<file path="src/rtl/pipe_pkg.sv">
// Shared types for the inter-stage pipeline registers: skid FSM states and per-stage payload layouts.
// Stage payload widths are exported so each pipe_stage_reg instance can size DATA_W from its struct.
package pipe_pkg;

    typedef enum logic [1:0] {
        EMPTY = 2'd0,
        ONE   = 2'd1,
        FULL  = 2'd2
    } stage_state_t;

    typedef struct packed {
        logic [31:0] pc;
        logic [31:0] ir;
        logic [15:0] ctrl;
        logic [31:0] op_a;
        logic [31:0] op_b;
        logic [15:0] imm;
    } id_ex_t;

    typedef struct packed {
        logic [31:0] pc;
        logic [15:0] ctrl;
        logic [31:0] alu_res;
        logic [31:0] store_dat;
        logic [4:0]  rd;
    } ex_mem_t;

    typedef struct packed {
        logic [15:0] ctrl;
        logic [31:0] result;
        logic [4:0]  rd;
    } mem_wb_t;

    localparam int ID_EX_W  = $bits(id_ex_t);
    localparam int EX_MEM_W = $bits(ex_mem_t);
    localparam int MEM_WB_W = $bits(mem_wb_t);

    // Entries held for a given state; FULL is the only two-entry state.
    function automatic logic [1:0] occ_of(input stage_state_t s);
        logic [1:0] n;
        n = 2'd0;
        case (s)
            ONE:     n = 2'd1;
            FULL:    n = 2'd2;
            default: n = 2'd0;
        endcase
        return n;
    endfunction

endpackage

</file>
<file path="src/rtl/pipe_stage_reg_perf_ctr.sv">
// Saturating stall / flush-hit counters for a pipeline stage; only built with PIPE_STAGE_PERF_EN.
// One-cycle update latency; counters never wrap and clear on synchronous rst.
module pipe_stage_reg_perf_ctr
#(
    parameter int STALL_W = 32,
    parameter int FLUSH_W = 16
)
(
    input  logic               clk,
    input  logic               rst,
    input  logic               i_stall,
    input  logic               i_flush_hit,
    output logic [STALL_W-1:0] o_stall_cnt,
    output logic [FLUSH_W-1:0] o_flush_cnt
);

    logic [STALL_W-1:0] r_stall_cnt;
    logic [FLUSH_W-1:0] r_flush_cnt;
    logic               w_stall_sat;
    logic               w_flush_sat;

    assign w_stall_sat = &r_stall_cnt;
    assign w_flush_sat = &r_flush_cnt;

    always_ff @(posedge clk) begin
        if (rst) begin
            r_stall_cnt <= '0;
            r_flush_cnt <= '0;
        end else begin
            if (i_stall && !w_stall_sat)
                r_stall_cnt <= r_stall_cnt + 1'b1;
            if (i_flush_hit && !w_flush_sat)
                r_flush_cnt <= r_flush_cnt + 1'b1;
        end
    end

    assign o_stall_cnt = r_stall_cnt;
    assign o_flush_cnt = r_flush_cnt;

endmodule

</file>
<file path="src/rtl/pipe_stage_reg.sv">
// Valid/ready pipeline register with 2-entry skid; 1-cycle latency, registered in_ready, flush kills all.
// Optional perf counters (stall_cnt, flush_cnt) are present only when PIPE_STAGE_PERF_EN is defined.
module pipe_stage_reg
    import pipe_pkg::*;
#(
    parameter int                 DATA_W         = 160,
    parameter bit                 CLEAR_ON_FLUSH = 1'b1,
    parameter logic [DATA_W-1:0]  RESET_DATA     = '0
)
(
    input  logic              clk,
    input  logic              rst,
    input  logic              flush,
    input  logic              in_valid,
    output logic              in_ready,
    input  logic [DATA_W-1:0] in_data,
    output logic              out_valid,
    input  logic              out_ready,
    output logic [DATA_W-1:0] out_data,
    output logic [1:0]        occ
`ifdef PIPE_STAGE_PERF_EN
    ,
    output logic [31:0]       stall_cnt,
    output logic [15:0]       flush_cnt
`endif
);

    stage_state_t      r_state;
    stage_state_t      w_state_nxt;
    logic              r_in_rdy;
    logic [DATA_W-1:0] r_main;
    logic [DATA_W-1:0] r_skid;
    logic              w_acc;
    logic              w_pop;

    assign w_acc = in_valid & r_in_rdy;
    assign w_pop = (r_state != EMPTY) & out_ready;

    always_comb begin
        w_state_nxt = r_state;
        case (r_state)
            EMPTY: if (w_acc) w_state_nxt = ONE;
            ONE: begin
                if (w_acc && !w_pop)
                    w_state_nxt = FULL;
                else if (!w_acc && w_pop)
                    w_state_nxt = EMPTY;
            end
            FULL:    if (w_pop) w_state_nxt = ONE;
            default: w_state_nxt = EMPTY;
        endcase
        if (flush)
            w_state_nxt = EMPTY;
    end

    // in_ready is precomputed from the next state so the upstream stall path starts at a flop.
    always_ff @(posedge clk) begin
        if (rst) begin
            r_state  <= EMPTY;
            r_in_rdy <= 1'b1;
            r_main   <= RESET_DATA;
            r_skid   <= RESET_DATA;
        end else begin
            r_state  <= w_state_nxt;
            r_in_rdy <= (w_state_nxt != FULL);
            if (flush) begin
                if (CLEAR_ON_FLUSH) begin
                    r_main <= RESET_DATA;
                    r_skid <= RESET_DATA;
                end
            end else begin
                case (r_state)
                    EMPTY: if (w_acc) r_main <= in_data;
                    ONE: begin
                        if (w_acc && w_pop)
                            r_main <= in_data;
                        else if (w_acc)
                            r_skid <= in_data;
                    end
                    FULL:    if (w_pop) r_main <= r_skid;
                    default: ;
                endcase
            end
        end
    end

    assign in_ready  = r_in_rdy;
    assign out_valid = (r_state != EMPTY);
    assign out_data  = r_main;
    assign occ       = occ_of(r_state);

`ifdef PIPE_STAGE_PERF_EN
    pipe_stage_reg_perf_ctr #(
        .STALL_W (32),
        .FLUSH_W (16)
    ) u_perf (
        .clk         (clk),
        .rst         (rst),
        .i_stall     (out_valid & ~out_ready),
        .i_flush_hit (flush & (r_state != EMPTY)),
        .o_stall_cnt (stall_cnt),
        .o_flush_cnt (flush_cnt)
    );
`endif

endmodule

</file>
<file path="config.mk">
export PLATFORM = ihp-sg13g2
export DESIGN_NAME = pipe_stage_reg
export DESIGN_NICKNAME = d
export VERILOG_FILES = /design/src/rtl/pipe_pkg.sv /design/src/rtl/pipe_stage_reg_perf_ctr.sv /design/src/rtl/pipe_stage_reg.sv
export SDC_FILE = /design/constraint.sdc
export NUM_CORES = 1
export LEC_CHECK = 0
export BUFFER_PORTS_ARGS = -buffer_cell sg13g2_buf_1
export CORE_MARGIN = 17
export CORE_UTILIZATION = 60
export DETAILED_ROUTE_END_ITERATION = 12
export GPL_TIMING_DRIVEN = 0
export PLACE_DENSITY_LB_ADDON = 0.3
export SLEW_MARGIN = 20
export SYNTH_ARGS = -nofsm -noshare
export SYNTH_HDL_FRONTEND = slang
export SYNTH_SLANG_ARGS = --single-unit
</file>
<file path="constraint.sdc">
create_clock -name clk -period 3.4 [get_ports clk]
set_input_delay 0.17 -clock clk [delete_from_list [all_inputs] [get_ports clk]]
set_output_delay 0.17 -clock clk [all_outputs]
set_load 0.05 [all_outputs]
</file>
==> results.tsv, run 1 <==
stage	metric	value	unit
worst_setup_path	worst-path fanout max	8	
final_layout	share of post-route cells with drive strength above 1	5.27	%
hold_path	Hold Startpoint	in_data[148]	
hold_path	hold crit path type	in -> reg	
cts	H-tree levels	3	
detailed_routing	Top Layer Used	Metal5	
detailed_routing	DRT antenna net count	0	
worst_setup_path	Crit. End Element	register	
sta	Tightest Pin Transition	0.536	ns
worst_setup_path	CP arrival	2.41	ns
cts	Clock Sinks	323	
cts	Root Driver	buf_8	
global_routing	total grt overflow	0	
logic_synthesis	number of synthesis warnings	1	
power_and_ir_drop	Seq pwr share	56.7	%
detailed_routing	Metal3 routed WL	30000	um
die	core area	0.0470	mm2
power_and_ir_drop	NetSw	1.58	mW
power_and_ir_drop	switching share of power	17.1	%
power_and_ir_drop	maximum vdd ir drop	6.24	mV
detailed_routing	total number of vias	14900	
logic_synthesis	synthesized area	0.0287	mm2
die	Tap Count	0	
global_routing	initial antenna violation count	0	
worst_setup_path	Critical Path Source	r_state[1]$_SDFF_PP0_	
final_layout	ant diodes	0	
power_and_ir_drop	Power Density	251	mW/mm2
die	chip width	253	um
power_and_ir_drop	leak pwr	850	nW
cts	hold buffer count at CTS	0	
status	status	finished, final reports clean	
sta	Tmin final	2.23	ns
global_routing	first-pass GRT wire length	109000	um
flow_run	Max Cap Violations	0	
final_layout	Layout Nets	2647	
logic_synthesis	Netlist cell types	24	
logic_synthesis	register area share after synthesis	55.2	%
die	die area	0.0638	mm2
detailed_routing	wl on Metal2	37000	um
worst_setup_path	r2r setup slk	1.17	ns
sta	Fin. Hold Viols	0	
cts	clock-pin slew on the worst setup and hold paths	0.03	ns
sta	fmax	449	MHz
cts	Setup Buffers After CTS	0	
sta	max-fanout violation count	0	
power_and_ir_drop	combinational group share of total power	6.4	%
sta	setup total negative slack	0	ns
die	die extent in y	253	um
die	I/O Pins	329	
placed_design	port buffer count	328	
detailed_routing	DRC	0	
sta	Fin Clk Skew	0.0118	ns
worst_setup_path	WP data required	3.58	ns
die	row count	57	
worst_setup_path	CP startpoint kind	register	
cts	number of gates resized after CTS	0	
cts	CTS tree	built	
sta	crit share post-route	65.5	%
global_routing	largest net degree at the start of global routing	9	
power_and_ir_drop	Internal Power	7.69	mW
worst_setup_path	Worst Setup Path Type	reg -> reg	
final_layout	Fill cells	1982	
logic_synthesis	FF+latch count, synth	323	
final_layout	post-route design area	0.0369	mm2
sta	Final Max Tran Viols	0	
global_routing	Tot GR Track Use	14.5	%
detailed_routing	Metal4 wire length	4380	um
sta	RSZ-0062 raised after global routing	false	
placed_design	Post-Place Cell Area	0.0345	mm2
global_routing	vias in the first global route	14500	
power_and_ir_drop	Clk pwr share	36.9	%
sta	Slew HR	78.6	%
detailed_routing	Iter 0 DRT Violations	1222	
worst_setup_path	reg2reg path depth	13	
worst_setup_path	reg-to-reg critical path startpoint	r_state[1]$_SDFF_PP0_	
detailed_routing	DR pass1 iterations	5	
sta	setup violators final	0	
placed_design	RD Place Congestion	0.563	
worst_setup_path	reg-to-reg endpoint	out_data[101]$_SDFFE_PP0P_	
cts	worst-skew pair later-pin latency	0.32	ns
final_layout	Synth-to-Final Area Change	28.9	%
logic_synthesis	mean post-synth cell area	17.6	um2
power_and_ir_drop	Design Power	9.28	mW
detailed_routing	routed wire length	71400	um
die	Initial Utilization	61.1	%
detailed_routing	Vias/cell	5.97	
cts	TritonCTS Buffers	50	
detailed_routing	routed len/inst	28.7	um
placed_design	HPWL Detailed	55900	um
logic_synthesis	post-synthesis cell count	1625	
cts	clk buf depth	3	
worst_setup_path	worst setup path endpoint	out_data[101]$_SDFFE_PP0P_	
[stage by stage]
stage                     hold slack, ns  std cells  setup slack, ns  util, %
after floorplan                    0.276       1947             2.20        -
after global placement             0.277       2275             1.96     71.1
after detailed placement           0.281       2430             1.16     73.5
after CTS                        0.00885       2488             1.13     78.7
after global routing             0.00614       2488            0.999     78.7
final                             0.0336       2488             1.17     78.7
[worst min-delay path by stage]
stage	endpoint	slack, ns	depth (start not counted)
6_report	r_skid[148]$_SDFFE_PP0P_	0.03	3
5_1_grt	r_skid[90]$_SDFFE_PP0P_	0.006	3
4_1_cts	r_skid[135]$_SDFFE_PP0P_	0.009	3
3_5_place_dp	out_data[79]$_SDFFE_PP0P_	0.28	2
3_3_place_gp	out_data[27]$_SDFFE_PP0P_	0.28	2
2_1_floorplan	r_skid[159]$_SDFFE_PP0P_	0.28	2
[cell type report]
| cell class | instances | area, um2 | area share [%] |
|---|---|---|---|
| buffer | 162 | 1620 | 4.39 |
| clock buffer | 58 | 2430 | 6.59 |
| inverter | 3 | 21.8 | 0.0589 |
| multi-input combinational | 1136 | 11200 | 30.3 |
| sequential | 323 | 15800 | 42.8 |
| tie | 323 | 2340 | 6.34 |
| timing repair buffer | 483 | 3510 | 9.49 |
[flip-flops by register name (all words and copies together) (netlist names)]
register  flops
out_data    160
r_skid      160
r_state       2
in_ready      1
[kinds of logic after synthesis]
group / Yosys count / synth area share, %
compound gates: 323 / 10.2
buf+inv: 165 / 5.73
mux: 160 / 10.1
other cells: 1 / 0.0253
simple gates: 653 / 18.7
flops: 323 / 55.2
[power by group through the flow]
stage	logic (mW)	clock network (mW)	registers, mW
floorplan	0.261	0	5.40
finish	0.593	3.42	5.26
global route	0.643	3.56	5.26
detailed placement	0.574	0	5.30
global placement	0.526	0	5.30
CTS	0.579	3.42	5.26
[placed cells by master, fill, tap and decap left out]
master	count
buf_1	576
tiehi	323
a21oi_1	161
nand2_2	1
and2_1	1
or2_2	1
inv_4	1
mux2_1	160
nand4_1	160
or2_1	1
nand2_1	481
buf_16	50
nand3b_1	1
a21o_1	1
inv_1	2
dfrbpq_1	323
buf_4	12
buf_2	41
nand2b_1	2
or4_1	1
nor4_2	1
o21ai_1	161
nor2_1	3
buf_8	24
[worst max-delay path, stage by stage (launching register included)]
cell and delay (ns):
dfrbpq_1 0.21, nand2b_1 0.08, buf_8 0.08, buf_1 0.24
inv_4 0.06, nand2_2 0.05, buf_8 0.09, and2_1 0.09
buf_4 0.15, buf_16 0.10, buf_1 0.42, buf_8 0.20
buf_1 0.20, o21ai_1 0.12
[layer usage]
metal | track usage (%) | vias to the layer above
Metal1 | - | 7327
Metal2 | 37.9 | 6841
Metal3 | 21.3 | 687
Metal4 | 0.506 | 10
Metal5 | 0 | -
[cell usage after synthesis (all sizes together)]
cell	instances	area [um2]
dfrbpq	323	15800
o21ai	161	1460
and2	1	9.07
nand4	160	1740
a21oi	161	1460
tiehi	1	7.26
buf	162	1620
or2	2	20.0
mux2	160	2900
nand3b	1	12.7
a21o	1	12.7
or4	1	14.5
nand2	482	3500
nor4	1	21.8
nand2b	2	18.1
inv	3	21.8
nor2	3	21.8
Note: power is estimated with default switching activity, not from simulation.
==> run 2, diff against run 1 <==
CORE_UTILIZATION = 51   (was 60)
clock period = 1.8 ns   (was 3.4 ns; I/O delays follow)
==> run 2 against run 1 <==
Against the previous run:
- power rose by 92%
- combinational power rose by 130%
- fmax rose by 31%
- count of clock-buffer cells in the layout did not move
- clock skew fell by 0.0018 ns
- largest cell class unchanged
==> results.tsv, run 2 (synthesis gave the netlist of run 1 again) <==
stage	metric	value	unit
final_layout	Final Util	71.4	%
die	row count	62	
detailed_routing	routed len/inst	27.9	um
flow_run	Max Cap Violations	0	
sta	Fin Clk Skew	0.0100	ns
cts	H-tree levels	3	
placed_design	RD Place Congestion	0.534	
die	die area	0.0735	mm2
global_routing	largest net degree at the start of global routing	9	
worst_setup_path	WP data required	1.98	ns
cts	worst-skew pair later-pin latency	0.32	ns
detailed_routing	Iter 0 DRT Violations	914	
power_and_ir_drop	leak pwr	1270	nW
final_layout	Layout Nets	2807	
final_layout	ant diodes	0	
worst_setup_path	r2r setup slk	0.1	ns
worst_setup_path	CP max stage delay	0.24	ns
sta	max-fanout violation count	0	
sta	setup violators final	0	
worst_setup_path	Worst Setup Path Type	reg -> reg	
sta	Fin. Hold Viols	0	
die	core area	0.0555	mm2
power_and_ir_drop	Design Power	17.8	mW
worst_setup_path	slowest CP cell	dfrbpq_1	
sta	Tmin final	1.70	ns
worst_setup_path	worst-path fanout max	8	
detailed_routing	total number of vias	15100	
power_and_ir_drop	Seq pwr share	55.9	%
cts	Setup Buffers After CTS	0	
power_and_ir_drop	Internal Power	14.7	mW
power_and_ir_drop	Clk pwr share	36.6	%
detailed_routing	Vias/cell	5.72	
final_layout	commonest cells after routing, fill and taps aside	556 x buf_1, 481 x nand2_1, 323 x dfrbpq_1, 323 x tiehi	
detailed_routing	DR pass1 iterations	5	
die	Initial Utilization	51.7	%
global_routing	total grt overflow	0	
global_routing	vias in the first global route	15400	
die	I/O Pins	329	
cts	Root Driver	buf_8	
status	status	finished, final reports clean	
final_layout	commonest non-fill, non-tap cell in the layout	buf_1	
die	chip width	271	um
sta	fmax	587	MHz
power_and_ir_drop	switching share of power	17.2	%
placed_design	HPWL Detailed	55500	um
placed_design	port buffer count	328	
worst_setup_path	CP startpoint kind	register	
detailed_routing	DRC	0	
sta	Final Max Tran Viols	0	
final_layout	Synth-to-Final Area Change	38.1	%
detailed_routing	routed wire length	73800	um
cts	CTS tree	built	
sta	RSZ-0062 raised after global routing	false	
power_and_ir_drop	NetSw	3.07	mW
power_and_ir_drop	Power Density	449	mW/mm2
worst_setup_path	Crit. End Element	register	
power_and_ir_drop	maximum vdd ir drop	13.6	mV
worst_setup_path	Buf+Inv Stages, Crit Path	9	
global_routing	initial antenna violation count	0	
global_routing	Tot GR Track Use	12.8	%
power_and_ir_drop	combinational group share of total power	7.5	%
sta	crit share post-route	94.6	%
global_routing	first-pass GRT wire length	111000	um
worst_setup_path	CP top delay family	buffers and inverters	
hold_path	hold crit path type	in -> reg	
cts	clock-pin slew on the worst setup and hold paths	0.03	ns
sta	Tightest Pin Transition	0.388	ns
cts	Clock Sinks	323	
die	die extent in y	271	um
worst_setup_path	Cell Chain, Critical Path	nand2b_1 > buf_8 > buf_4 > inv_4 > nand2_2 > buf_8 > and2_1 > buf_4 > buf_16 > buf_4 > buf_8 > buf_2 > o21ai_1	
final_layout	share of post-route cells with drive strength above 1	5.70	%
sta	hold slack	0.102	ns
cts	clk buf depth	3	
detailed_routing	DRT antenna net count	0	
cts	TritonCTS Buffers	50	
worst_setup_path	CP arrival	1.88	ns
die	Tap Count	0	
sta	Slew HR	84.5	%
## run 2: power by group through the flow
stage          combinational (mW)  clock (mW)  sequential, mW
3_3_place_gp                 1.01           0            10.0
5_1_grt                      1.45        6.80            9.94
2_1_floorplan               0.493           0            10.2
6_report                     1.34        6.51            9.94
4_1_cts                      1.31        6.53            9.93
3_5_place_dp                 1.09           0            10.0
## run 2: worst register-to-register path: stages, from the launching register on
cell and delay, ns:
dfrbpq_1 0.24, nand2b_1 0.11, buf_8 0.09, buf_4 0.11
inv_4 0.03, nand2_2 0.05, buf_8 0.10, and2_1 0.07
buf_4 0.12, buf_16 0.10, buf_4 0.16, buf_8 0.12
buf_2 0.13, o21ai_1 0.14
## run 2: stage by stage
stage / TNS, ns / instance area (um2) / instances / worst slack (ns)
after floorplan: 0 / 31000 / 1947 / 0.595
after global placement: 0 / 33400 / 2275 / 0.356
after detailed placement: -32.78 / 34500 / 2430 / -0.481
after CTS: 0 / 39600 / 2648 / 0.00317
after global routing: 0 / 39600 / 2648 / 0.00263
final: 0 / 39600 / 2648 / 0.0976
## run 2: what timing repair did
item / in CTS / in global routing
pin swaps: 0 / 0
setup endpoints to repair: 92 / 79
hold buffers: 160 / 0
endpoints found under the hold margin: 160 / 0
cloned: 0 / 0
resized for setup: 8 / 14
## run 2: final timing paths
| path | from | cells past startpoint | to |
|---|---|---|---|
| max | r_state[1]$_SDFF_PP0_ | 13 | out_data[68]$_SDFFE_PP0P_ |
| min | out_ready | 3 | in_ready$_SDFF_PP1_ |
| max reg2reg | r_state[1]$_SDFF_PP0_ | 13 | out_data[68]$_SDFFE_PP0P_ |
| min reg2reg | out_data[22]$_SDFFE_PP0P_ | 2 | out_data[22]$_SDFFE_PP0P_ |
## run 2: layout make-up
| class | instances | area [um2] |
|---|---|---|
| buffer | 162 | 1620 |
| timing repair buffer | 643 | 6170 |
| tie | 323 | 2340 |
| fill | 2456 | 15900 |
| multi-input combinational | 1136 | 11200 |
| sequential | 323 | 15800 |
| inverter | 3 | 21.8 |
| clock buffer | 58 | 2430 |
## run 2: metal layers
metal	GRT usage [%]	vias to the layer above	wire length, um
Metal5	0	-	90
Metal4	0.228	12	3420
Metal3	19.9	487	31400
Metal2	32.5	7010	38800
Metal1	-	7638	-
==> run 3, diff against run 2 <==
BUFFER_PORTS_ARGS = -buffer_cell sg13g2_buf_4   (was -buffer_cell sg13g2_buf_1)
CORE_UTILIZATION = 50   (was 51)
PLACE_DENSITY = 0.79   (was default)
PLACE_DENSITY_LB_ADDON = default   (was 0.3)
==> run 3 against run 2 <==
Against the previous run:
- largest cell class unchanged
- non-clock buffer count is the same
- wire length up 3.8%
- final cell count is the same
- flip-flop and latch count unchanged
- critical endpoint is now r_skid[155]$_SDFFE_PP0P_
- clock skew barely moved
- critical path depth fell by 4
- count of clock-buffer cells in the layout unchanged
- clock power about the same
- sequential power about the same
==> results.tsv, run 3 (synthesis gave the netlist of run 1 again) <==
stage	metric	value	unit
worst_setup_path	CP top delay family	buffers and inverters	
detailed_routing	routed wire length	76500	um
worst_setup_path	CP dominant cell by count	buf_2	
cts	TritonCTS Buffers	50	
die	chip width	273	um
sta	Tightest Pin Transition	0.323	ns
final_layout	Multi-input gate area	0.0112	mm2
placed_design	HPWL Detailed	57200	um
sta	Tmin final	1.70	ns
worst_setup_path	slowest CP cell	buf_1	
cts	clk buf depth	3	
global_routing	first-pass GRT wire length	114000	um
worst_setup_path	CP arrival	1.87	ns
detailed_routing	DRC	0	
power_and_ir_drop	Design Power	18.0	mW
worst_setup_path	reg-to-reg critical path startpoint	in_ready$_SDFF_PP1_	
die	row count	62	
worst_setup_path	Critical Path Source	in_ready$_SDFF_PP1_	
detailed_routing	Iter 0 DRT Violations	878	
sta	RSZ-0062 raised after global routing	false	
cts	H-tree levels	3	
sta	max-fanout violation count	0	
worst_setup_path	Worst Setup Path Type	reg -> reg	
die	die extent in y	273	um
hold_path	WHS Path Cells	3	
final_layout	share of post-route cells with drive strength above 1	18.2	%
final_layout	Final Util	75.0	%
placed_design	worst slack at placement	-0.421	ns
die	core area	0.0560	mm2
worst_setup_path	r2r setup slk	0.10	ns
final_layout	commonest cells after routing, fill and taps aside	481 x nand2_1, 342 x buf_4, 323 x dfrbpq_1, 323 x tiehi, 226 x buf_1	
cts	CTS tree	built	
hold_path	Hold Startpoint	out_ready	
sta	final setup margin	0.104	ns
power_and_ir_drop	Power Density	428	mW/mm2
placed_design	port buffer count	328	
hold_path	hold crit path type	in -> reg	
final_layout	Storage cell area	0.0158	mm2
sta	Fin. Hold Viols	0	
final_layout	Fill cells	2316	
global_routing	total grt overflow	0	
sta	setup total negative slack	0	ns
global_routing	largest net degree at the start of global routing	9	
cts	clock-pin slew on the worst setup and hold paths	0.03	ns
global_routing	vias in the first global route	15500	
detailed_routing	total number of vias	15400	
global_routing	initial antenna violation count	0	
cts	Root Driver	buf_8	
cts	worst-skew pair later-pin latency	0.32	ns
sta	Final Max Tran Viols	0	
final_layout	commonest non-fill, non-tap cell in the layout	nand2_1	
detailed_routing	routed len/inst	28.9	um
sta	setup violators final	0	
sta	Slew HR	87.1	%
worst_setup_path	Worst path depth	9	
die	I/O Pins	329	
worst_setup_path	Buf+Inv Stages, Crit Path	5	
sta	crit share post-route	94.2	%
final_layout	Layout Nets	2807	
global_routing	Tot GR Track Use	13.0	%
sta	fmax	590	MHz
worst_setup_path	Cell Chain, Critical Path	nand2_1 > or4_1 > buf_2 > buf_4 > buf_2 > buf_2 > buf_1 > nand2_1 > a21oi_1	
worst_setup_path	CP max stage delay	0.21	ns
worst_setup_path	worst-path fanout max	8	
final_layout	Synth-to-Final Area Change	46.5	%
power_and_ir_drop	leak pwr	1240	nW
flow_run	Max Cap Violations	0	
detailed_routing	DRT antenna net count	0	
worst_setup_path	CP startpoint kind	register	
die	Tap Count	0	
die	Initial Utilization	51.2	%
detailed_routing	Vias/cell	5.80	
die	die area	0.0748	mm2
placed_design	RD Place Congestion	0.538	
power_and_ir_drop	maximum vdd ir drop	25.7	mV
worst_setup_path	Crit. End Element	register	
cts	Clock Sinks	323	
status	status	finished, final reports clean	
worst_setup_path	reg2reg path depth	9	
worst_setup_path	WP data required	1.97	ns
sta	Fin Clk Skew	0.00987	ns
detailed_routing	DR pass1 iterations	5	
final_layout	ant diodes	0	
## run 3: changes by cell type in the layout (fill, tap and decap cells not counted)
cell and change:
buf_1 -330, buf_2 +2, buf_4 +328
## run 3: per-stage QoR
step / std cells / hold WS (ns) / area, um2
6_report: 2648 / 0.0311 / 42000
5_1_grt: 2648 / 0.0376 / 42000
3_3_place_gp: 2275 / 0.265 / 35800
3_5_place_dp: 2430 / 0.268 / 36900
4_1_cts: 2648 / 0.0201 / 42000
2_1_floorplan: 1947 / 0.196 / 31000
## run 3: final timing paths
path / to
worst max-delay path: r_skid[155]$_SDFFE_PP0P_
worst min-delay path: in_ready$_SDFF_PP1_
worst max register to register: r_skid[155]$_SDFFE_PP0P_
worst min register to register: out_data[156]$_SDFFE_PP0P_
## run 3: power breakdown
part / switching (mW) / internal (mW)
clock network: 2.19 / 4.30
registers: 0.0569 / 9.89
logic: 0.826 / 0.721
## run 3: repair_timing
item	in CTS	in global routing
setup endpoints to repair	83	129
hold buffers	160	0
pin swaps	0	0
resized for setup	6	18
endpoints found under the hold margin	160	0
gates cloned	0	0
setup buffers	0	0
## run 3: worst min-delay path, cell delays in order
cell and delay, ns:
buf_4 0.08, nor2_1 0.06, o21ai_1 0.07
## run 3: layer usage
layer	global-route usage (%)	up-vias	wire length, um
Metal1	-	7643	-
Metal2	33.7	7160	40700
Metal3	19.2	560	31400
Metal4	0.798	2	4420
Metal5	0	-	10
## run 3: area by class of cell
class                           instances  area share [%]
Multi-Input combinational cell       1136            26.7
Timing Repair Buffer                  643            20.4
Tie cell                              323            5.58
Clock buffer                           58            5.80
Sequential cell                       323            37.7
Buffer                                162            3.86
Inverter                                3          0.0518
